### src/rtl/iz_pkg.sv
// Shared constants, loader state encoding and saturation helper for the
// Izhikevich neuron array.
package iz_pkg;

  // Model constants in whole units; the datapath scales them by 2^FRAC.
  localparam int V_RESET    = -65;
  localparam int U_RESET    = -13;
  localparam int V_PEAK     = 30;
  localparam int C140       = 140;
  localparam int K004_NUM   = 41;
  localparam int K004_SHIFT = 10;

  // Serial frame layout: 8 index bits followed by a, b, c, d.
  localparam int IDX_BITS   = 8;

  // Width of the full-precision arithmetic intermediates.
  localparam int IW         = 64;

  typedef enum logic [1:0] {
    LD_IDLE  = 2'd0,
    LD_INDEX = 2'd1,
    LD_PARAM = 2'd2
  } ld_state_e;

  // Clamp a wide signed value into the signed range of a width-bit word.
  function automatic logic signed [IW-1:0] sat_w(input logic signed [IW-1:0] x,
                                                  input int width);
    logic signed [IW-1:0] hi;
    logic signed [IW-1:0] lo;
    hi = (64'sd1 <<< (width - 1)) - 64'sd1;
    lo = -hi - 64'sd1;
    if (x > hi) return hi;
    if (x < lo) return lo;
    return x;
  endfunction

endpackage

### src/rtl/iz_neuron_array_if.sv
// Control, loader, stimulus and monitor signals of the neuron array.
interface iz_neuron_array_if #(
  parameter int N_NEURONS = 8
) ();
  logic                 enable;
  logic                 load_mode;
  logic                 serial_data;
  logic                 stim_we;
  logic [7:0]           stim_addr;
  logic [7:0]           input_bus;
  logic [7:0]           mon_sel;
  logic [7:0]           output_bus;
  logic [N_NEURONS-1:0] spike_vec;
  logic                 step_done;
  logic                 params_ready;
  logic                 load_error;

  modport master (
    output enable, load_mode, serial_data, stim_we, stim_addr, input_bus, mon_sel,
    input  output_bus, spike_vec, step_done, params_ready, load_error
  );

  modport slave (
    input  enable, load_mode, serial_data, stim_we, stim_addr, input_bus, mon_sel,
    output output_bus, spike_vec, step_done, params_ready, load_error
  );
endinterface

### src/rtl/iz_param_deserializer.sv
// Serial parameter loader: collects an 8-bit index and a/b/c/d, MSB first.
//
//   state    | meaning
//   ---------+-----------------------------------------------------------
//   LD_IDLE  | no frame; first load_mode=1 cycle captures index bit 7
//   LD_INDEX | shifting the remaining 7 index bits
//   LD_PARAM | shifting 4*WIDTH parameter bits; commit on the last one
//
// commit and a/b/c/d are combinational so the last bit lands in the
// parameter RAM on the same edge that samples it.
module iz_param_deserializer
  import iz_pkg::*;
#(
  parameter int WIDTH = 16
) (
  input  logic                    clk,
  input  logic                    reset,
  input  logic                    load_mode,
  input  logic                    serial_data,
  output logic                    commit,
  output logic [IDX_BITS-1:0]     index,
  output logic signed [WIDTH-1:0] a,
  output logic signed [WIDTH-1:0] b,
  output logic signed [WIDTH-1:0] c,
  output logic signed [WIDTH-1:0] d
);
  localparam int PBITS = 4 * WIDTH;
  localparam int CW    = $clog2(PBITS + 1);

  ld_state_e             state_q, state_d;
  logic [CW-1:0]         cnt_q, cnt_d;
  logic [IDX_BITS-1:0]   idx_q, idx_d;
  logic [PBITS-2:0]      shreg_q, shreg_d;
  logic [PBITS-1:0]      frame;

  // State register with bit down-counter and shift registers.
  always_ff @(posedge clk or posedge reset) begin
    if (reset) begin
      state_q <= LD_IDLE;
      cnt_q   <= '0;
      idx_q   <= '0;
      shreg_q <= '0;
    end else begin
      state_q <= state_d;
      cnt_q   <= cnt_d;
      idx_q   <= idx_d;
      shreg_q <= shreg_d;
    end
  end

  // Next state: a low load_mode always aborts back to idle with the counter cleared.
  always_comb begin
    state_d = state_q;
    cnt_d   = cnt_q;
    idx_d   = idx_q;
    shreg_d = shreg_q;
    if (!load_mode) begin
      state_d = LD_IDLE;
      cnt_d   = '0;
    end else begin
      case (state_q)
        LD_IDLE: begin
          idx_d   = {idx_q[IDX_BITS-2:0], serial_data};
          cnt_d   = CW'(IDX_BITS - 1);
          state_d = LD_INDEX;
        end
        LD_INDEX: begin
          idx_d = {idx_q[IDX_BITS-2:0], serial_data};
          if (cnt_q == CW'(1)) begin
            cnt_d   = CW'(PBITS);
            state_d = LD_PARAM;
          end else begin
            cnt_d = cnt_q - CW'(1);
          end
        end
        LD_PARAM: begin
          shreg_d = {shreg_q[PBITS-3:0], serial_data};
          if (cnt_q == CW'(1)) begin
            cnt_d   = '0;
            state_d = LD_IDLE;
          end else begin
            cnt_d = cnt_q - CW'(1);
          end
        end
        default: begin
          cnt_d   = '0;
          state_d = LD_IDLE;
        end
      endcase
    end
  end

  // Outputs: commit on the final parameter bit, fields taken including that bit.
  always_comb begin
    commit = load_mode && (state_q == LD_PARAM) && (cnt_q == CW'(1));
    frame  = {shreg_q, serial_data};
    index  = idx_q;
    a      = frame[4*WIDTH-1 -: WIDTH];
    b      = frame[3*WIDTH-1 -: WIDTH];
    c      = frame[2*WIDTH-1 -: WIDTH];
    d      = frame[WIDTH-1 -: WIDTH];
  end
endmodule

### src/rtl/iz_neuron_array.sv
// Time-multiplexed Izhikevich neuron array: one shared datapath updates the
// neuron at the pointer each enabled cycle; a full sweep is one timestep.
module iz_neuron_array
  import iz_pkg::*;
#(
  parameter int N_NEURONS = 8,
  parameter int WIDTH     = 16,
  parameter int FRAC      = 8,
  parameter int DT_SHIFT  = 0
) (
  input  logic           clk,
  input  logic           reset,
  iz_neuron_array_if.slave bus
);
  localparam int PW = (N_NEURONS > 1) ? $clog2(N_NEURONS) : 1;

  localparam logic signed [WIDTH-1:0] V_RST_FX  = WIDTH'(V_RESET * (1 << FRAC));
  localparam logic signed [WIDTH-1:0] U_RST_FX  = WIDTH'(U_RESET * (1 << FRAC));
  localparam logic signed [IW-1:0]    V_PEAK_FX = IW'(V_PEAK) <<< FRAC;
  localparam logic signed [IW-1:0]    C140_FX   = IW'(C140) <<< FRAC;

  logic signed [WIDTH-1:0] v_q [N_NEURONS];
  logic signed [WIDTH-1:0] v_d [N_NEURONS];
  logic signed [WIDTH-1:0] u_q [N_NEURONS];
  logic signed [WIDTH-1:0] u_d [N_NEURONS];
  logic signed [WIDTH-1:0] pa_q [N_NEURONS];
  logic signed [WIDTH-1:0] pa_d [N_NEURONS];
  logic signed [WIDTH-1:0] pb_q [N_NEURONS];
  logic signed [WIDTH-1:0] pb_d [N_NEURONS];
  logic signed [WIDTH-1:0] pc_q [N_NEURONS];
  logic signed [WIDTH-1:0] pc_d [N_NEURONS];
  logic signed [WIDTH-1:0] pd_q [N_NEURONS];
  logic signed [WIDTH-1:0] pd_d [N_NEURONS];
  logic [7:0]              stim_q [N_NEURONS];
  logic [7:0]              stim_d [N_NEURONS];

  logic [N_NEURONS-1:0] loaded_q, loaded_d;
  logic [N_NEURONS-1:0] acc_q, acc_d;
  logic [N_NEURONS-1:0] spike_vec_q, spike_vec_d;
  logic [PW-1:0]        ptr_q, ptr_d;
  logic                 step_done_q, step_done_d;
  logic                 params_ready_q, params_ready_d;
  logic                 load_error_q, load_error_d;
  logic [7:0]           output_bus_q, output_bus_d;

  logic                    commit;
  logic [IDX_BITS-1:0]     ld_index;
  logic signed [WIDTH-1:0] ld_a, ld_b, ld_c, ld_d;

  logic signed [IW-1:0] vw, uw, iw, aw, bw, dw;
  logic signed [IW-1:0] sq, dv, bv, du, vn_w, un_w;
  logic signed [WIDTH-1:0] v_new, u_new;
  logic                    spike;

  iz_param_deserializer #(.WIDTH(WIDTH)) u_loader (
    .clk         (clk),
    .reset       (reset),
    .load_mode   (bus.load_mode),
    .serial_data (bus.serial_data),
    .commit      (commit),
    .index       (ld_index),
    .a           (ld_a),
    .b           (ld_b),
    .c           (ld_c),
    .d           (ld_d)
  );

  // Shared update datapath for the neuron at the pointer (old state, old params).
  always_comb begin
    vw    = IW'(v_q[ptr_q]);
    uw    = IW'(u_q[ptr_q]);
    iw    = IW'(stim_q[ptr_q]);
    aw    = IW'(pa_q[ptr_q]);
    bw    = IW'(pb_q[ptr_q]);
    dw    = IW'(pd_q[ptr_q]);
    sq    = (vw * vw) >>> FRAC;
    dv    = ((sq * IW'(K004_NUM)) >>> K004_SHIFT) + (vw * IW'(5)) + C140_FX - uw + (iw <<< FRAC);
    bv    = (bw * vw) >>> FRAC;
    du    = (aw * (bv - uw)) >>> FRAC;
    vn_w  = sat_w(vw + (dv >>> DT_SHIFT), WIDTH);
    un_w  = sat_w(uw + (du >>> DT_SHIFT), WIDTH);
    spike = (vn_w >= V_PEAK_FX);
    if (spike) begin
      v_new = pc_q[ptr_q];
      u_new = WIDTH'(sat_w(un_w + dw, WIDTH));
    end else begin
      v_new = WIDTH'(vn_w);
      u_new = WIDTH'(un_w);
    end
  end

  // Next state for neuron state, pointer, sweep bookkeeping, RAM writes and monitor.
  always_comb begin
    v_d          = v_q;
    u_d          = u_q;
    pa_d         = pa_q;
    pb_d         = pb_q;
    pc_d         = pc_q;
    pd_d         = pd_q;
    stim_d       = stim_q;
    loaded_d     = loaded_q;
    acc_d        = acc_q;
    ptr_d        = ptr_q;
    spike_vec_d  = spike_vec_q;
    step_done_d  = 1'b0;
    load_error_d = load_error_q;

    if (bus.enable) begin
      if (loaded_q[ptr_q]) begin
        v_d[ptr_q] = v_new;
        u_d[ptr_q] = u_new;
      end
      acc_d[ptr_q] = loaded_q[ptr_q] & spike;
      if (ptr_q == PW'(N_NEURONS - 1)) begin
        spike_vec_d = acc_d;
        acc_d       = '0;
        step_done_d = 1'b1;
        ptr_d       = '0;
      end else begin
        ptr_d = ptr_q + PW'(1);
      end
    end

    if (bus.stim_we && ({1'b0, bus.stim_addr} < 9'(N_NEURONS)))
      stim_d[bus.stim_addr[PW-1:0]] = bus.input_bus;

    if (commit) begin
      if ({1'b0, ld_index} < 9'(N_NEURONS)) begin
        pa_d[ld_index[PW-1:0]]     = ld_a;
        pb_d[ld_index[PW-1:0]]     = ld_b;
        pc_d[ld_index[PW-1:0]]     = ld_c;
        pd_d[ld_index[PW-1:0]]     = ld_d;
        loaded_d[ld_index[PW-1:0]] = 1'b1;
      end else begin
        load_error_d = 1'b1;
      end
    end

    params_ready_d = &loaded_d;

    if ({1'b0, bus.mon_sel} < 9'(N_NEURONS))
      output_bus_d = v_q[bus.mon_sel[PW-1:0]][WIDTH-1 -: 8];
    else
      output_bus_d = 8'h00;
  end

  // State and output registers, all cleared asynchronously.
  always_ff @(posedge clk or posedge reset) begin
    if (reset) begin
      for (int i = 0; i < N_NEURONS; i++) begin
        v_q[i]    <= V_RST_FX;
        u_q[i]    <= U_RST_FX;
        pa_q[i]   <= '0;
        pb_q[i]   <= '0;
        pc_q[i]   <= '0;
        pd_q[i]   <= '0;
        stim_q[i] <= '0;
      end
      loaded_q       <= '0;
      acc_q          <= '0;
      ptr_q          <= '0;
      spike_vec_q    <= '0;
      step_done_q    <= 1'b0;
      params_ready_q <= 1'b0;
      load_error_q   <= 1'b0;
      output_bus_q   <= '0;
    end else begin
      v_q            <= v_d;
      u_q            <= u_d;
      pa_q           <= pa_d;
      pb_q           <= pb_d;
      pc_q           <= pc_d;
      pd_q           <= pd_d;
      stim_q         <= stim_d;
      loaded_q       <= loaded_d;
      acc_q          <= acc_d;
      ptr_q          <= ptr_d;
      spike_vec_q    <= spike_vec_d;
      step_done_q    <= step_done_d;
      params_ready_q <= params_ready_d;
      load_error_q   <= load_error_d;
      output_bus_q   <= output_bus_d;
    end
  end

  assign bus.output_bus   = output_bus_q;
  assign bus.spike_vec    = spike_vec_q;
  assign bus.step_done    = step_done_q;
  assign bus.params_ready = params_ready_q;
  assign bus.load_error   = load_error_q;
endmodule
### src/flat_wrapper.sv
// flat-port wrapper written by rule: the top's interface ports become plain ports
module iz_neuron_array_flat import iz_pkg::*;
#(
  parameter int N_NEURONS = 8,
  parameter int WIDTH     = 16,
  parameter int FRAC      = 8,
  parameter int DT_SHIFT  = 0
)
  (clk, reset, bus_enable, bus_load_mode, bus_serial_data, bus_stim_we, bus_stim_addr, bus_input_bus, bus_mon_sel, bus_output_bus, bus_spike_vec, bus_step_done, bus_params_ready, bus_load_error);
  iz_neuron_array_if #(.N_NEURONS(N_NEURONS)) bus_i ();
  input  logic clk;
  input  logic reset;
  input wire logic [$bits(bus_i.enable)-1:0] bus_enable;
  input wire logic [$bits(bus_i.load_mode)-1:0] bus_load_mode;
  input wire logic [$bits(bus_i.serial_data)-1:0] bus_serial_data;
  input wire logic [$bits(bus_i.stim_we)-1:0] bus_stim_we;
  input wire logic [$bits(bus_i.stim_addr)-1:0] bus_stim_addr;
  input wire logic [$bits(bus_i.input_bus)-1:0] bus_input_bus;
  input wire logic [$bits(bus_i.mon_sel)-1:0] bus_mon_sel;
  output wire logic [$bits(bus_i.output_bus)-1:0] bus_output_bus;
  output wire logic [$bits(bus_i.spike_vec)-1:0] bus_spike_vec;
  output wire logic [$bits(bus_i.step_done)-1:0] bus_step_done;
  output wire logic [$bits(bus_i.params_ready)-1:0] bus_params_ready;
  output wire logic [$bits(bus_i.load_error)-1:0] bus_load_error;
  assign bus_i.enable = bus_enable;
  assign bus_i.load_mode = bus_load_mode;
  assign bus_i.serial_data = bus_serial_data;
  assign bus_i.stim_we = bus_stim_we;
  assign bus_i.stim_addr = bus_stim_addr;
  assign bus_i.input_bus = bus_input_bus;
  assign bus_i.mon_sel = bus_mon_sel;
  assign bus_output_bus = bus_i.output_bus;
  assign bus_spike_vec = bus_i.spike_vec;
  assign bus_step_done = bus_i.step_done;
  assign bus_params_ready = bus_i.params_ready;
  assign bus_load_error = bus_i.load_error;
  iz_neuron_array #(.N_NEURONS(N_NEURONS), .WIDTH(WIDTH), .FRAC(FRAC), .DT_SHIFT(DT_SHIFT)) u_core (.clk(clk), .reset(reset), .bus(bus_i));
endmodule
### config.mk
export PLATFORM = ihp-sg13g2
export DESIGN_NAME = iz_neuron_array_flat
export DESIGN_NICKNAME = d
export VERILOG_FILES = /design/src/rtl/iz_pkg.sv /design/src/rtl/iz_neuron_array_if.sv /design/src/rtl/iz_param_deserializer.sv /design/src/rtl/iz_neuron_array.sv /design/src/flat_wrapper.sv
export SDC_FILE = /design/constraint.sdc
export NUM_CORES = 2
export LEC_CHECK = 0
export ABC_AREA = 0
export BUFFER_PORTS_ARGS = -buffer_cell sg13g2_buf_1
export CORE_AREA = 20 20 611 614
export CTS_BUF_LIST = sg13g2_buf_8
export CTS_CLUSTER_SIZE = 5
export DETAILED_ROUTE_END_ITERATION = 12
export DIE_AREA = 0 0 631 634
export PLACE_DENSITY = 0.76
export SLEW_MARGIN = 20
export SYNTH_ARGS = -nofsm -noshare
export SYNTH_HDL_FRONTEND = slang
export SYNTH_SLANG_ARGS = --single-unit
### constraint.sdc
create_clock -name clk -period 58.1 [get_ports clk]
set_clock_uncertainty 0.1 [all_clocks]
set_input_delay 8.715 -clock clk [delete_from_list [all_inputs] [get_ports clk]]
set_output_delay 8.715 -clock clk [all_outputs]
set_load 0.005 [all_outputs]
==> impl_metrics.yaml <==
run_status:
  status: "finished, violations left"
  violations: "max-fanout violations"
global_routing:
  grt_max_degree: 17
  overflow: 0
  grtUsageTotal: 0.1356
  grt_antenna_before_repair: 0
  grt_pass1_wl_mm: 660.2
  first_global_vias: 93250
sta:
  fin_crit_sh: 0.2849
  setup_tns_ns: 0
  rsz0062_at_grt: "no"
  fin_crit_ns: 16.55
  worst_slew_pin_slew_ns: 1.081
  hold_viol_final: 0
  worst_slack_ns: 41.55
  setup_violations: 0
  drv_slew: 0
  fmax_mhz: 60.41
  drv_fanout: 1
  max-slew-margin-rel: 0.5688
routing:
  dr_wl_metal3_mm: 189.1
  wl_per_cell_um: 31.43
  drc: 0
  vias: 100800
  wl_metal4_mm: 40.97
  drt_wl_total_mm: 440.8
  ant_nets: 0
  wl_metal2_mm: 208.4
  viasPerCell: 7.186
  detail_route.iter0.violations: 7749
  drt_first_pass_iters: 5
clock_tree:
  h-tree-depth: 5
  postCtsHoldBufs: 0
  root_buffer: "buf_8"
  clk_pin_slew_worst_paths_ns: 0.03
  cts-resized-gates: 0
  cts_tree: "done"
  worstSkewPairLatency_ns: 0.49
  cts_inserted_buffers: 239
  clock_sinks: 949
  clockBufferDepth: 4
  cts_post_setup_buffers_inserted: 0
cells_and_area:
  multi_input_area_sq_um: 125200
  fillers: 19900
  postLayoutCoreUtil: 0.5377
  n_antenna_cell: 0
  syn2layout_area_growth_pct: -1.996
  seq_area_sq_um: 46490
  finalNonFillerCells: 14030
  nets: 14060
  drive_above_1_share: 0.02296
setup_path:
  worstPathRequired_ns: 58.30
  start_kind: "flip-flop"
  path_class: "flip-flop to flip-flop"
  arrival_ns: 16.76
  crit_top_cell: "o21ai_1"
  endpoint_kind: "flip-flop"
  cp_slowest_cell: "a221oi_1"
  crit_family: "compound AO/OA/AOI/OAI gates"
  cp_num_buf_inv: 12
  worstPathMaxFanout: 8
  cp_slowest_stage_delay_ns: 0.46
die:
  start_util: 0.5487
  std_cell_rows: 156
  tap_cells: 0
  dieArea_sq_um: 400100
  dieHeight_um: 634
  io-pin-count: 49
  dieWidth_um: 631
  design.core.area_sq_um: 348100
synthesis:
  synth_area_leader_cell: "dfrbpq_1"
  syn_area_sq_um: 191000
  ys_seq_area_frac: 0.2434
  yosysMostFrequentCell: "xnor2_1"
  synth_cells: 14690
  syn_nets: 14720
  ys.flop_type: "dfrbpq_1"
  avgSynthCellArea_sq_um: 13.01
  synth_top_area_share: 0.2434
  ys_warn_count: 1
  synthTopCellsByArea: "dfrbpq_1 24%, xnor2_1 12%, mux2_1 9.6%"
  synthDistinctLibCells: 43
  ys_ff_latch: 949
  synth_common_cells: "1,560 x xnor2_1, 1,414 x nand2_1, 1,410 x buf_1, 1,368 x nor2_1, 1,302 x o21ai_1"
placed_design:
  dp.cells: 13790
  preCtsSetupSlack_ns: 41.98
  port_buffers: 48
  place_congestion: 0.5623
  hpwl_mm: 354.5
run:
  cap_violations: 0
min_path:
  min_path_type: "flip-flop to flip-flop"
-- stage by stage --
step	instance area (sq um)	hold slack, ns
finish	187200	0.1784
global route	187200	0.1919
CTS	187200	0.1829
detailed placement	181500	0.1746
global placement	181500	0.1691
floorplan	191000	0.1604
-- cell type report --
| class | instances | area share |
|---|---|---|
| repair buffers | 1049 | 0.04067 |
| multi-input cells | 11390 | 0.6688 |
| flip-flops and latches | 949 | 0.2483 |
| clock buffers | 241 | 0.03037 |
| clock inverters | 1 | 0.00002908 |
| inverters | 402 | 0.01181 |
-- tightest hold or removal path, cell delays in order (launching register included) --
cell and delay, ns:
dfrbpq_1 0.17, nand2_1 0.03, o21ai_1 0.04
-- layout by cell type, fill, tap and decap left out, types with 2 or more instances in the layout --
cell,netlist,routed
and2_1,313,313
o21ai_1,1302,1302
nand3_1,332,332
inv_2,6,6
buf_1,1410,1049
a21oi_1,975,975
mux2_1,1015,1015
a221oi_1,172,172
nor4_1,67,67
nor4_2,5,5
and4_1,58,58
xor2_1,418,418
a21oi_2,26,26
and3_1,68,68
a22oi_1,533,533
nand2_1,1414,1414
nor2_1,1368,1368
nor2b_1,205,205
xnor2_1,1560,1560
a21o_1,415,415
or3_1,92,92
nand2_2,17,17
inv_1,395,396
nor3_1,260,260
nand3b_1,61,61
mux4_1,58,58
a21o_2,2,2
nand2b_1,299,299
nand4_1,125,125
dfrbpq_1,949,949
nor2b_2,3,3
nor2_2,13,13
or2_1,184,184
nor3_2,5,5
buf_8,57,241
or4_1,17,17
-- worst paths after layout --
check | from | slack (ns) | end | depth (start not counted)
setup / recovery | u_core.ptr_q[0] | 41.55 | u_core.u_q[8] | 83
hold reg to reg | u_core.bus.spike_vec[5] | 0.18 | u_core.bus.spike_vec[5] | 2
max in group asynchronous | reset | 47.56 | u_core.v_q[124] | 9
setup reg to reg | u_core.ptr_q[0] | 41.55 | u_core.u_q[8] | 83
min in group asynchronous | reset | 8.91 | u_core.u_q[42] | 3
hold / removal | u_core.bus.spike_vec[5] | 0.18 | u_core.bus.spike_vec[5] | 2
-- routing by layer --
layer	vias to the layer above	track usage	share of wire
Metal2	46940	0.3285	0.47
Metal4	202	0.01042	0.093
Metal1	48600	-	-
Metal3	5067	0.2130	0.43
Metal5	-	0.001116	0.0053
-- cell families after synthesis --
group | after synthesis | synth area share
AND/OR/NAND/NOR | 4909 | 0.2159
AO/OA/AOI/OAI | 3425 | 0.1812
buffers and inverters | 2352 | 0.1012
XOR/XNOR | 1978 | 0.1503
multiplexers | 1073 | 0.1080
flip-flops | 949 | 0.2434
-- flip-flops by register name, summed over array words and instances (netlist names) --
register / cells
u_core.loaded_q: 8
u_core.v_q: 128
u_core.pb_q: 128
u_core.u_loader.shreg_q: 63
u_core.stim_q: 64
u_core.bus.output_bus: 8
u_core.acc_q: 7
u_core.u_loader.cnt_q: 7
u_core.bus.spike_vec: 8
u_core.pd_q: 128
u_core.bus.params_ready: 1
u_core.u_loader.index: 8
u_core.bus.step_done: 1
u_core.bus.load_error: 1
u_core.u_q: 128
u_core.pc_q: 128
u_core.ptr_q: 3
u_core.u_loader.state_q: 2
u_core.pa_q: 128
Power is left out: the tool's default activity adds up to more than one toggle a clock period on the data nets, which glitch-free logic cannot reach.
